===== src/rtl/instr_fetch_stage.sv =====
// Instruction fetch stage: drives the PC register, talks to instruction memory
// over req/ack, and fills the IF/ID register through a one-entry skid buffer.
module instr_fetch_stage #(
  parameter int unsigned          ADDR_W    = 32,
  parameter int unsigned          DATA_W    = 32,
  parameter int unsigned          PC_STEP   = 4,
  parameter logic [DATA_W-1:0]    NOP_INSTR = 32'h00000000
) (
  input  logic              clk,
  input  logic              reset,
  input  logic [ADDR_W-1:0] pc,
  output logic [ADDR_W-1:0] pc_next,
  output logic              pc_hold,
  input  logic              redirect,
  input  logic [ADDR_W-1:0] redirect_pc,
  input  logic              id_stall,
  output logic              imem_req,
  output logic [ADDR_W-1:0] imem_addr,
  input  logic              imem_ack,
  input  logic [DATA_W-1:0] imem_rdata,
  output logic              ifid_valid,
  output logic [DATA_W-1:0] ifid_instr,
  output logic [ADDR_W-1:0] ifid_pc,
  output logic [ADDR_W-1:0] ifid_pc_plus4
);

  typedef enum logic [1:0] {IDLE, FETCH, HOLD, DISCARD} state_t;

  localparam logic [ADDR_W-1:0] STEP = ADDR_W'(PC_STEP);

  state_t              state_q, state_d;
  logic                ifid_valid_q, ifid_valid_d;
  logic [DATA_W-1:0]   ifid_instr_q, ifid_instr_d;
  logic [ADDR_W-1:0]   ifid_pc_q, ifid_pc_d;
  logic [ADDR_W-1:0]   ifid_pc_plus4_q, ifid_pc_plus4_d;
  logic                skid_valid_q, skid_valid_d;
  logic [DATA_W-1:0]   skid_instr_q, skid_instr_d;
  logic [ADDR_W-1:0]   skid_pc_q, skid_pc_d;
  logic [ADDR_W-1:0]   req_addr_q, req_addr_d;

  logic                req_c;
  logic                hold_c;
  logic                ack;
  logic                blocked;
  logic [ADDR_W-1:0]   pc_plus_step;

  assign pc_plus_step = pc + STEP;
  assign pc_next      = redirect ? redirect_pc : pc_plus_step;
  assign blocked      = ifid_valid_q & id_stall;
  assign ack          = imem_ack & req_c;

  // Reset forces a quiet bus and a frozen PC regardless of the other inputs.
  assign imem_req      = reset & req_c;
  assign pc_hold       = ~reset | hold_c;
  assign ifid_valid    = ifid_valid_q;
  assign ifid_instr    = ifid_instr_q;
  assign ifid_pc       = ifid_pc_q;
  assign ifid_pc_plus4 = ifid_pc_plus4_q;

  always_comb begin
    state_d         = state_q;
    ifid_valid_d    = ifid_valid_q;
    ifid_instr_d    = ifid_instr_q;
    ifid_pc_d       = ifid_pc_q;
    ifid_pc_plus4_d = ifid_pc_plus4_q;
    skid_valid_d    = skid_valid_q;
    skid_instr_d    = skid_instr_q;
    skid_pc_d       = skid_pc_q;
    req_addr_d      = req_addr_q;
    req_c           = 1'b0;
    hold_c          = 1'b1;
    imem_addr       = pc;

    // Decode consumes the IF/ID contents whenever it is not stalling.
    if (!id_stall) begin
      ifid_valid_d = 1'b0;
    end

    case (state_q)
      IDLE: begin
        state_d = FETCH;
      end
      FETCH: begin
        req_c      = 1'b1;
        req_addr_d = pc;
        if (ack) begin
          hold_c = 1'b0;
          if (!blocked) begin
            ifid_valid_d    = 1'b1;
            ifid_instr_d    = imem_rdata;
            ifid_pc_d       = pc;
            ifid_pc_plus4_d = pc_plus_step;
          end else begin
            skid_valid_d = 1'b1;
            skid_instr_d = imem_rdata;
            skid_pc_d    = pc;
            state_d      = HOLD;
          end
        end
      end
      HOLD: begin
        if (!id_stall) begin
          ifid_valid_d    = skid_valid_q;
          ifid_instr_d    = skid_instr_q;
          ifid_pc_d       = skid_pc_q;
          ifid_pc_plus4_d = skid_pc_q + STEP;
          skid_valid_d    = 1'b0;
          state_d         = FETCH;
        end
      end
      DISCARD: begin
        // Keep the abandoned address on the bus until memory answers it.
        req_c     = 1'b1;
        imem_addr = req_addr_q;
        if (ack) begin
          state_d = FETCH;
        end
      end
      default: begin
        state_d = IDLE;
      end
    endcase

    if (redirect) begin
      hold_c       = 1'b0;
      ifid_valid_d = 1'b0;
      ifid_instr_d = NOP_INSTR;
      skid_valid_d = 1'b0;
      case (state_q)
        FETCH, DISCARD: state_d = ack ? FETCH : DISCARD;
        default:        state_d = FETCH;
      endcase
    end
  end

  always_ff @(posedge clk or negedge reset) begin
    if (!reset) begin
      state_q         <= IDLE;
      ifid_valid_q    <= 1'b0;
      ifid_instr_q    <= NOP_INSTR;
      ifid_pc_q       <= '0;
      ifid_pc_plus4_q <= '0;
      skid_valid_q    <= 1'b0;
      skid_instr_q    <= NOP_INSTR;
      skid_pc_q       <= '0;
      req_addr_q      <= '0;
    end else begin
      state_q         <= state_d;
      ifid_valid_q    <= ifid_valid_d;
      ifid_instr_q    <= ifid_instr_d;
      ifid_pc_q       <= ifid_pc_d;
      ifid_pc_plus4_q <= ifid_pc_plus4_d;
      skid_valid_q    <= skid_valid_d;
      skid_instr_q    <= skid_instr_d;
      skid_pc_q       <= skid_pc_d;
      req_addr_q      <= req_addr_d;
    end
  end

endmodule


===== config.mk =====
export PLATFORM = ihp-sg13g2
export DESIGN_NAME = instr_fetch_stage
export DESIGN_NICKNAME = d
export VERILOG_FILES = /design/src/rtl/instr_fetch_stage.sv
export SDC_FILE = /design/constraint.sdc
export NUM_CORES = 1
export LEC_CHECK = 0
export BUFFER_PORTS_ARGS = -buffer_cell sg13g2_buf_2
export CORE_ASPECT_RATIO = 2
export CORE_UTILIZATION = 50
export DETAILED_ROUTE_END_ITERATION = 16
export GPL_ROUTABILITY_DRIVEN = 1
export PLACE_DENSITY = 0.72
export RECOVER_POWER = 25
export SLEW_MARGIN = 20
export SYNTH_ARGS = -nofsm -noshare
export SYNTH_HDL_FRONTEND = slang
export SYNTH_SLANG_ARGS = --single-unit

===== constraint.sdc =====
create_clock -name clk -period 1.8 [get_ports clk]
set_input_delay 0.36 -clock clk [delete_from_list [all_inputs] [get_ports clk]]
set_output_delay 0.36 -clock clk [all_outputs]
set_load 0.02 [all_outputs]

-- Yosys cells after proc, flatten, opt, wreduce, memory -nomap -nowiden
Cells that the tools add are included.
- bits in registers: 196
- output and inout bits: 163
- input port bits: 101
- eq/ne operators: 11
- bitwise gates (word level): 5
- reductions and logical operators: 9
- multiplexer cells: 38
- add/subtract/negate cells: 2
- operators by type and width (kind ; number):
    two-way mux 32 bit ; 12
    one-hot mux 32 bit (2 select lines) ; 3
    adder 32 x 3 -> 32 bit, second input constant ; 2
    AND reduction 4 bit ; 4
    != test 3 bit, second input constant ; 5
    two-way mux 2 bit ; 7
    two-way mux 1 bit ; 13
    one-hot mux 2 bit (4 select lines) ; 1
    != test 2 bit, second input constant ; 3
    equality test 2 bit, second input constant ; 2
    one-hot mux 1 bit (2 select lines) ; 2
    bitwise AND 1 bit ; 3
    AND reduction 3 bit ; 1
    nonzero test 3 bit ; 1
    equality test 2 x 1 -> 1 bit, second input constant ; 1
    zero test 2 bit ; 1
    nonzero test 2 bit ; 1
    OR reduction 2 bit ; 1
    inverter 1 bit ; 1
    bitwise OR 1 bit ; 1

-- Depth between registers and ports, before layout
Gate-level depths: netlist (run 1).
- word-level depth: 8
- gate-level depth with buffers: 9
- gate-level depth less buffers: 5

-- Least setup slack after synthesis (run 1)
Ideal clock, no wire load.
- path kind: input port to output port
- from: input port pc[8]
- to: output port pc_next[31]
- arrival: 1.441 ns
- path slack: -0.001 ns
- stages on the path: 7
- buffers on the path: 2
- path through: buf_1 -> and4_1 -> and4_1 -> buf_1 -> and4_1 -> xnor2_1 -> o21ai_1
- cells in the longest elaborated chain, start to end: 2
- ends and longest elaborated chain (item ; RTL line ; RTL):
    start, declared ; 11 ; input logic [ADDR_W-1:0] pc,
    adder 32 x 3 -> 32 bit ; 47 ; assign pc_plus_step = pc + STEP;
    two-way mux 32 bit ; 48 ; assign pc_next = redirect ? redirect_pc : pc_plus_step;
    end, declared ; 12 ; output logic [ADDR_W-1:0] pc_next,
No other way between the ends.

-- Worst setup path in the final report (run 1)
- from: input port pc[5]
- to: register ifid_pc_plus4_q[30] (netlist: ifid_pc_plus4[30])
- cells in the longest elaborated chain, start to end: 4
- ends and longest elaborated chain (item ; RTL line ; RTL):
    adder 32 x 3 -> 32 bit ; 47 ;
    two-way mux 32 bit ; 88 ; if (!blocked) begin
    two-way mux 32 bit ; 86 ; if (ack) begin
    one-hot mux 32 bit (2 select lines) ; 79 ; case (state_q)
    end signal, assigned ; 152 ; ifid_pc_plus4_q <= ifid_pc_plus4_d;
    end, declared ; 35 ; logic [ADDR_W-1:0] ifid_pc_plus4_q, ifid_pc_plus4_d;
No other way between the ends. The select of a mux whose other input is x is not followed.
A chain may end at the register's enable or synchronous reset.

==> results of run 1 <==
-- worst max-delay path by stage --
stage,start,to,slack [ns],cells past startpoint
global route,pc[4],pc_next[27],-0.23,12
finish,pc[5],ifid_pc_plus4[30]$_DFFE_PN0P_,-0.16,23
detailed placement,pc[4],pc_next[27],-0.18,11
global placement,pc[4],pc_next[31],-0.14,10
floorplan,pc[3],pc_next[31],0.03,6
CTS,pc[5],pc_next[31],-0.11,10
-- stage by stage --
step | area, um^2 | setup slack (ns) | utilization (%) | std cells | setup TNS, ns
2_1_floorplan | 19400 | 0.0298 | - | 1086 | 0
3_3_place_gp | 22700 | -0.137 | 59.2 | 1481 | -1.26
6_report | 25000 | -0.160 | 65.2 | 1575 | -1.10
3_5_place_dp | 22700 | -0.178 | 59.2 | 1481 | -1.82
5_1_grt | 25000 | -0.228 | 65.2 | 1575 | -2.43
4_1_cts | 24800 | -0.112 | 64.7 | 1563 | -0.767
-- critical path, cell delays in order --
cell	delay [ns]
buf_16	0.05
buf_1	0.06
nand4_1	0.12
buf_4	0.12
nor4_2	0.09
buf_2	0.14
buf_8	0.09
nand3_1	0.10
buf_1	0.09
buf_1	0.07
buf_1	0.07
buf_1	0.06
buf_1	0.07
buf_1	0.07
buf_1	0.07
buf_1	0.06
buf_1	0.06
buf_1	0.07
buf_1	0.07
buf_1	0.07
buf_1	0.07
o21ai_1	0.08
nand4_1	0.09
-- cell usage after synthesis, drive strengths merged (4+ instances only) --
| cell type | instances | area (um^2) |
|---|---|---|
| and3 | 5 | 63.5 |
| nor3 | 16 | 145 |
| nor4 | 19 | 240 |
| a221oi | 10 | 145 |
| and4 | 12 | 180 |
| xor2 | 19 | 276 |
| and2 | 23 | 209 |
| or2 | 6 | 54.4 |
| xnor2 | 17 | 247 |
| nand4 | 18 | 196 |
| nor2 | 69 | 508 |
| buf | 120 | 1200 |
| a21oi | 75 | 680 |
| inv | 20 | 109 |
| dfrbpq | 194 | 9500 |
| a21o | 7 | 88.9 |
| a22oi | 34 | 369 |
| o21ai | 70 | 635 |
| nor2b | 4 | 36.3 |
| nand3 | 30 | 272 |
| mux2 | 169 | 3070 |
| nand2 | 137 | 994 |
| nand2b | 7 | 63.5 |
-- per-layer routing --
metal | part of all wire [%] | global-route usage, % | up-vias
Metal3 | 39 | 16.7 | 434
Metal5 | 0.042 | 0 | -
Metal2 | 53 | 32.9 | 4705
Metal4 | 8.0 | 1.37 | 6
Metal1 | - | - | 4940
-- cells in the final DEF, fill, tap and decap left out, drive strengths merged, types with 2 or more instances in the layout --
cell    instances
or4             2
xor2           19
a221oi         10
dfrbpq        194
inv            22
nor2b           4
a21oi          75
o21ai          70
and2           23
and4           12
nor4           19
nor3           16
xnor2          17
mux2          169
or2             6
nand2b          7
buf           607
a21o            7
a22oi          34
nand3          30
nand2         137
nand4          18
and3            5
nand3b          2
nor2           69
-- logic make-up after synthesis --
family,share of synthesized area (%)
buffers and inverters,6.75
muxes,15.9
xor gates and xnor gates,2.70
and+or+nand+nor,15.7
DFF,49.1
AOI/OAI and AO/OA,9.91
-- area by class of cell --
type / count / area (um^2) / share of cell area, %
inverters: 20 / 109 / 0.436
clock buffers: 49 / 1500 / 6.03
multi-input cells: 752 / 8670 / 34.7
clock inverters: 2 / 10.9 / 0.0436
repair buffers: 558 / 5160 / 20.7
flip-flops and latches: 194 / 9500 / 38.1
-- registers in the layout, summed over array words and instances, names as in the netlist --
register	flops
skid_instr_q	32
state_q	2
ifid_pc	32
ifid_pc_plus4	30
req_addr_q	32
skid_valid_q	1
skid_pc_q	32
ifid_valid	1
ifid_instr	32
-- power breakdown --
group	total, mW	switching (mW)	internal (mW)
Clock	3.96	1.32	2.64
Sequential	7.40	0.452	6.95
Combinational	2.19	1.14	1.05
Total	13.6	2.91	10.6
-- repair_timing --
action / 4_1_cts / 5_1_grt
setup buffers: 32 / 12
endpoints found under the setup margin: 21 / 30
gates resized for setup: 43 / 23
pin swaps: 29 / 10
hold buffers: 0 / 0
==> flow_summary.yaml, run 1 <==
timing:
  tightest_slew_ns: 0.378
  layout_setup_ws_ns: -0.160
  hold_viol_final: 0
  hold_ws_ns: 0.182
  drv_fanout: 1
  drv_slew: 0
  period_share_pct: 109
  rsz0062_at_grt: "yes"
  setup_viol: 17
  slew-limit-headroom_pct: 84.9
  fmax_mhz: 510
  fin_crit_ns: 1.96
  fin_skew_ns: 0.00961
route:
  drtIter0Drc: 747
  drt-wirelength-per-cell_um: 32.1
  via_per_inst: 6.40
  drt-pass1-iter-count: 5
  vias: 10085
  wl_metal2_um: 26600
  drt-total-wl_um: 50500
  drc: 0
  wl_metal3_um: 19900
  antenna_left: 0
  metal4_wirelength_um: 4030
worst_hold_path:
  min_delay_path_depth: 2
  hold_class: "primary input to flip-flop"
  hold_path_startpoint: "imem_rdata[12]"
  hold_end: "skid_instr_q[12]$_DFFE_PN0P_"
setup_path:
  r2r_end: "ifid_pc_plus4[19]$_DFFE_PN0P_"
  end_kind: "flip-flop"
  r2r_start: "skid_pc_q[4]$_DFFE_PN0P_"
  reg2reg_setup_slack_ns: 0.21
  worstSetupPathType: "primary input to flip-flop"
  arrival_ns: 2.20
  startpoint_type: "primary input"
  cp_max_fo: 4
  r2r_cells: 7
  worstPathRequired_ns: 2.04
layout:
  drive_gt1_share_pct: 26.2
  syn_to_final_growth_pct: 29.0
  num-fill-cells: 1918
  final_nets: 1676
  antennaDiodeCount: 0
yosys:
  synthCells: 1086
  ys_seq_area_share_pct: 49.1
  ys_ff_latch: 194
  ys_warn_count: 1
  avgSynthCellArea_um2: 17.8
  ys.flop_type: "dfrbpq_1"
  yosysUniqueCellTypes: 34
  synth_area_um2: 19400
  syn_nets: 1187
clocking:
  cts_max_level: 5
  worstSkewPairLatency_ns: 0.38
  path_clk_slew_ns: 0.03
  cts_tree: "done"
  cts_buffer_depth: 3
  root_buffer: "buf_8"
  numCtsBuffers: 49
  clock_sinks: 194
floorplanning:
  die_w_um: 174
  chipHeight_um: 313
  taps: 0
  rows: 73
  dieArea_um2: 54500
  start_util_pct: 50.6
  core_area_um2: 38300
  ioPinCount: 264
power:
  static-leakage-power_nw: 1010
  power_mw: 13.6
  ir_drop_mv: 9.79
  powerDensity_nw_per_um2: 543
placement:
  place.gp.congestion: 0.557
  io_buffer_count: 263
  place_hpwl_um: 40100
status:
  status: "finished with violations"
  violations: "max-fanout violations, negative setup slack"
global_routing:
  grt_pass1_vias: 9868
  overflow: 0
  grt_max_degree: 17
  grt_pass1_wl_um: 73900
  track_usage_pct: 12.2
  antenna_found_initial: 0
flow_run:
  max_cap_violations: 0
No activity file was read; power rests on OpenSTA's default activity.
==> run 2: changes to the inputs <==
--- a/config.mk
+++ b/config.mk
@@ -7,10 +7,10 @@
 export LEC_CHECK = 0
 export BUFFER_PORTS_ARGS = -buffer_cell sg13g2_buf_2
 export CORE_ASPECT_RATIO = 2
-export CORE_UTILIZATION = 50
+export CORE_UTILIZATION = 55
 export DETAILED_ROUTE_END_ITERATION = 16
 export GPL_ROUTABILITY_DRIVEN = 1
-export PLACE_DENSITY = 0.72
+export PLACE_DENSITY = 0.79
 export RECOVER_POWER = 25
 export SLEW_MARGIN = 20
 export SYNTH_ARGS = -nofsm -noshare
==> run 2 against run 1 <==
The run still ends with max-fanout violations, negative setup slack unresolved. Global-route usage up 1.2 points. Sequential share of layout area up 0.18 points. Clock power about the same. Largest power group unchanged.
==> flow_summary.yaml, run 2 (same netlist as run 1, synthesis figures left out) <==
global_routing:
  overflow: 0
  antenna_found_initial: 0
  grt_pass1_wl_um: 75800
  grt_max_degree: 17
  grt_pass1_vias: 9996
  track_usage_pct: 13.5
clocking:
  path_clk_slew_ns: 0.03
  numCtsBuffers: 49
  cts_buffer_depth: 3
  clock_sinks: 194
  cts_tree: "done"
  root_buffer: "buf_8"
  worstSkewPairLatency_ns: 0.37
  ctsHoldBuffers: 0
  cts_max_level: 5
floorplanning:
  core_area_um2: 34400
  dieArea_um2: 50300
  taps: 0
  chipHeight_um: 300
  ioPinCount: 264
  start_util_pct: 56.2
  rows: 69
  die_w_um: 168
timing:
  hold_ws_ns: 0.190
  slew-limit-headroom_pct: 85.4
  period_share_pct: 106
  fin_setup_tns_ns: -1.02
  drv_slew: 0
  rsz0062_at_grt: "yes"
  drv_fanout: 1
  layout_setup_ws_ns: -0.107
  hold_viol_final: 0
  tightest_slew_ns: 0.366
  fin_crit_ns: 1.91
  fmax_mhz: 525
  setup_viol: 16
  fin_skew_ns: 0.00615
status:
  status: "finished with violations"
  violations: "max-fanout violations, negative setup slack"
layout:
  finalNonFillerCells: 1557
  mostFrequentLayoutCell: "buf_2"
  final_cell_mix: "buf_2, buf_1, dfrbpq_1"
  syn_to_final_growth_pct: 28.3
  fin_util_pct: 72.1
  drive_gt1_share_pct: 25.4
  antennaDiodeCount: 0
  final_nets: 1658
route:
  vias: 10154
  drt-pass1-iter-count: 5
  drc: 0
  antenna_left: 0
  via_per_inst: 6.52
  drtIter0Drc: 764
  drt-total-wl_um: 51100
  drt-wirelength-per-cell_um: 32.8
placement:
  place.gp.congestion: 0.586
  io_buffer_count: 263
  dp_cells: 1478
  place_hpwl_um: 39900
flow_run:
  max_cap_violations: 0
power:
  powerDensity_nw_per_um2: 548
  switchingPower_mw: 2.96
  ir_drop_mv: 10.2
  static-leakage-power_nw: 809
  p_clk_share_pct: 29.3
  power_frac_comb_pct: 16.3
  switching_share_pct: 21.7
  internal-power_mw: 10.6
  p_seq_share_pct: 54.4
setup_path:
  crit_path_top_delay_cell: "and4_2"
  crit_buf_inv: 4
  r2r_cells: 6
  startpoint_type: "primary input"
  critPathMostFrequentCell: "buf_2"
  cp_max_fo: 6
  path_delay_family: "simple AND/OR/NAND/NOR gates"
  end_kind: "primary output"
  arrival_ns: 1.55
  path_cells: "buf_2 -> and4_1 -> buf_2 -> and4_2 -> buf_1 -> nand3_1 -> xor2_1 -> a21oi_1 -> buf_2"
  cpPeakStageDelay_ns: 0.25
  reg2reg_setup_slack_ns: 0.17
  r2r_start: "state_q[1]$_DFFE_PN0P_"
  worstSetupPathType: "primary input to primary output"
  r2r_end: "ifid_pc[0]$_DFFE_PN0P_"
  worstPathRequired_ns: 1.44
worst_hold_path:
  hold_class: "primary input to flip-flop"
  min_delay_path_depth: 2
  hold_path_startpoint: "imem_rdata[12]"
  hold_end: "skid_instr_q[12]$_DFFE_PN0P_"
-- run 2: changes by cell type in the layout (fill, tap and decap cells not counted), sizes merged --
cell and delta:
buf -18
-- run 2: area by class of cell --
| cell class | count | area, um^2 |
|---|---|---|
| Timing Repair Buffer | 540 | 5060 |
| Clock inverter | 2 | 10.9 |
| Multi-Input combinational cell | 752 | 8650 |
| Fill cell | 1479 | 9590 |
| Sequential cell | 194 | 9500 |
| Clock buffer | 49 | 1500 |
| Inverter | 20 | 109 |
-- run 2: per-layer routing --
metal | up-vias | wire (um) | track usage (%)
Metal4 | 6 | 3870 | 1.00
Metal5 | - | 8 | 0
Metal3 | 498 | 21000 | 18.8
Metal1 | 4891 | - | -
Metal2 | 4759 | 26300 | 36.2
-- run 2: worst max-delay path by stage --
stage / from / to / slack, ns / depth (start not counted)
after floorplan: pc[3] / pc_next[31] / 0.03 / 6
after global placement: pc[17] / pc_next[31] / -0.17 / 8
after detailed placement: pc[17] / pc_next[27] / -0.18 / 9
after CTS: pc[16] / pc_next[30] / -0.09 / 9
after global routing: pc[20] / pc_next[31] / -0.19 / 8
final: pc[8] / pc_next[26] / -0.11 / 9
-- run 2: per-stage QoR --
step | power, mW | instance area (um^2) | setup WS, ns
floorplan | 8.68 | 19400 | 0.0298
global placement | 9.48 | 22600 | -0.169
detailed placement | 9.57 | 22600 | -0.182
CTS | 13.6 | 24500 | -0.0917
global route | 14.0 | 24800 | -0.193
finish | 13.6 | 24800 | -0.107
-- run 2: repair_timing --
| action | CTS | global route |
|---|---|---|
| resized for setup | 31 | 38 |
| setup buffers | 20 | 12 |
| pin swaps | 19 | 23 |
| setup endpoints to repair | 39 | 43 |
-- run 2: power groups by stage --
stage	combinational (mW)	sequential, mW	clock (mW)
CTS	2.19	7.39	4.00
floorplan	1.24	7.44	0
detailed placement	2.14	7.43	0
finish	2.21	7.40	3.98
global placement	2.09	7.39	0
global route	2.38	7.47	4.19
==> run 3: changes to the inputs <==
--- a/config.mk
+++ b/config.mk
@@ -5,12 +5,14 @@
 export SDC_FILE = /design/constraint.sdc
 export NUM_CORES = 1
 export LEC_CHECK = 0
+export ABC_AREA = 1
 export BUFFER_PORTS_ARGS = -buffer_cell sg13g2_buf_2
 export CORE_ASPECT_RATIO = 2
-export CORE_UTILIZATION = 55
+export CORE_UTILIZATION = 56
+export CTS_BUF_LIST = sg13g2_buf_8
 export DETAILED_ROUTE_END_ITERATION = 16
 export GPL_ROUTABILITY_DRIVEN = 1
-export PLACE_DENSITY = 0.79
+export PLACE_DENSITY = 0.81
 export RECOVER_POWER = 25
 export SLEW_MARGIN = 20
 export SYNTH_ARGS = -nofsm -noshare
==> run 3 against run 2 <==
The flow still finishes with violations (max-fanout violations, negative setup slack). Sequential share of layout area is 1.4 points higher. Non-clock buffer count is 13 higher. Die area down 6.3%. Clock skew up 0.0026 ns. Final cell count rose by 13%. Register-to-register slack worse by 0.87 ns. Synthesized cell count increased by 14%. Clock power is 19% lower. Flip-flop and latch count stayed put. Via count increased by 2.5%. Critical path type unchanged.
==> flow_summary.yaml, run 3 <==
power:
  static-leakage-power_nw: 699
  powerDensity_nw_per_um2: 789
  power_mw: 18.9
  ir_drop_mv: 15.5
route:
  drtIter0Drc: 744
  antenna_left: 0
  drc: 0
  vias: 10407
  metal4_wirelength_um: 3390
  wl_metal2_um: 24300
  via_per_inst: 5.93
  top_layer: "Metal4"
  drt-pass1-iter-count: 5
  wl_metal3_um: 19100
  drt-wirelength-per-cell_um: 26.6
  drt-total-wl_um: 46700
layout:
  stdcell_area_um2: 23900
  finalNonFillerCells: 1756
  antennaDiodeCount: 0
  num-fill-cells: 1410
  final_cell_mix: "buf_2, buf_1, o21ai_1"
  final_nets: 1857
  multi_input_area_um2: 7450
  syn_to_final_growth_pct: 31.3
  register_area_um2: 9510
  fin_util_pct: 74.3
  mostFrequentLayoutCell: "buf_2"
  drive_gt1_share_pct: 25.0
floorplanning:
  taps: 0
  chipHeight_um: 290
  ioPinCount: 264
  die_w_um: 163
  start_util_pct: 56.6
  core_area_um2: 32200
  dieArea_um2: 47200
  rows: 67
yosys:
  yosys.area.top_type: "dfrbpq_1"
  synth_comb_area_leader: "compound AO/OA/AOI/OAI gates"
  synth.most_common_cell: "nand2_1"
  ys_warn_count: 1
  avgSynthCellArea_um2: 14.8
  ys_ff_latch: 194
  synth_xor_area_share_pct: 1.51
  synth_common_cells: "nand2_1, o21ai_1, dfrbpq_1, inv_1, a21oi_1"
  yosys.area_share.simple_pct: 16.6
  synth_area_um2: 18200
  yosysUniqueCellTypes: 26
  synthCells: 1233
  synth_compound_area_share_pct: 19.3
  ys.flop_type: "dfrbpq_1"
  synth_area_leaders: "dfrbpq_1, o21ai_1, nand2_1, a21oi_1, nor2_1"
  ys_seq_area_share_pct: 52.1
  synthMuxAreaShare_pct: 2.39
  synth.top_cell.area_share_pct: 52.1
  syn_nets: 1334
global_routing:
  antenna_found_initial: 0
  track_usage_pct: 13.0
  overflow: 0
  grt_pass1_wl_um: 70000
  grt_pass1_vias: 9967
  grt_max_degree: 17
timing:
  fin_crit_ns: 2.93
  slew-limit-headroom_pct: 85.3
  setup_viol: 34
  hold_ws_ns: 0.245
  hold_viol_final: 0
  period_share_pct: 163
  fmax_mhz: 342
  tightest_slew_ns: 0.369
  rsz0062_at_grt: "yes"
  drv_fanout: 1
  layout_setup_ws_ns: -1.13
  fin_skew_ns: 0.00875
  fin_setup_tns_ns: -21.61
  drv_slew: 0
clocking:
  path_clk_slew_ns: 0.03
  numCtsBuffers: 49
  root_buffer: "buf_8"
  worstSkewPairLatency_ns: 0.31
  cts_tree: "done"
  ctsHoldBuffers: 0
  clock_sinks: 194
  cts_buffer_depth: 3
  cts_max_level: 5
worst_hold_path:
  min_delay_path_depth: 3
  hold_class: "primary input to flip-flop"
placement:
  place_hpwl_um: 36000
  place.gp.congestion: 0.581
  pre_cts_slack_ns: -1.13
  dp_cells: 1674
  post_dp_cell_area_um2: 22100
  io_buffer_count: 263
setup_path:
  startpoint_type: "primary input"
  crit_end: "pc_next[26]"
  cp_max_fo: 3
  r2r_end: "ifid_pc_plus4[30]$_DFFE_PN0P_"
  r2r_cells: 18
  r2r_start: "skid_pc_q[2]$_DFFE_PN0P_"
  arrival_ns: 2.57
  reg2reg_setup_slack_ns: -0.70
  worstPathRequired_ns: 1.44
  end_kind: "primary output"
  startpoint: "pc[5]"
  worstSetupPathType: "primary input to primary output"
status:
  status: "finished with violations"
  violations: "max-fanout violations, negative setup slack"
flow_run:
  max_cap_violations: 0
run 3: cell types whose count changed in the layout (fill, tap and decap cells not counted), moves of 25 or more:
cell     before  now
o21ai_1      70  195
nor2_1       66  107
buf_1       222  247
mux2_1      166   12
inv_1        22  140
nand2_1     134  186
a21oi_1      72  133
run 3: worst min path at each step:
stage	from	slack [ns]	end
after floorplan	skid_pc_q[10]$_DFFE_PN0P_	0.27	skid_pc_q[10]$_DFFE_PN0P_
after global placement	ifid_instr[5]$_DFFE_PN0P_	0.27	ifid_instr[5]$_DFFE_PN0P_
after detailed placement	ifid_instr[0]$_DFFE_PN0P_	0.28	ifid_instr[0]$_DFFE_PN0P_
after CTS	imem_rdata[28]	0.22	skid_instr_q[28]$_DFFE_PN0P_
after global routing	imem_rdata[22]	0.22	skid_instr_q[22]$_DFFE_PN0P_
final	imem_rdata[24]	0.24	skid_instr_q[24]$_DFFE_PN0P_
run 3: cell type report:
cell class	instances	area share [%]
clock buffer	49	4.83
clock inverter	2	0.0455
inverter	152	3.67
multi-input combinational	806	31.1
sequential	194	39.7
timing repair buffer	553	20.6
run 3: worst max-delay path, cell delays in order:
cell     delay [ns]
buf_2          0.09
inv_8          0.03
nor3_2         0.13
nand4_1        0.11
buf_2          0.11
nor3_2         0.14
nand4_1        0.12
buf_2          0.11
nor3_2         0.11
nand4_1        0.18
nor3_2         0.13
nand4_1        0.16
nor3_2         0.16
buf_1          0.11
buf_2          0.08
xnor2_1        0.16
mux2_2         0.17
buf_8          0.08
run 3: what timing repair did:
| action | in CTS | in global routing |
|---|---|---|
| setup buffers | 40 | 25 |
| cloned | 0 | 0 |
| pin swaps | 25 | 32 |
| setup endpoints to repair | 36 | 68 |
| resized for setup | 39 | 48 |
run 3: layer usage:
metal,GRT usage [%],up-vias
Metal5,0,-
Metal1,-,5238
Metal2,34.7,4699
Metal3,18.4,470
Metal4,0.690,0
run 3: cells by family (layout without fill, tap and decap cells):
kind of cell	after synthesis	after routing
compound gates	375	375
xor+xnor	19	19
buf+inv	233	756
flops	194	194
mux	24	24
simple gates	388	388
run 3: power breakdown:
group | switching (mW) | internal [mW] | total (mW)
clock network | 1.22 | 2.00 | 3.22
logic | 3.98 | 2.28 | 6.26
registers | 0.731 | 8.69 | 9.42
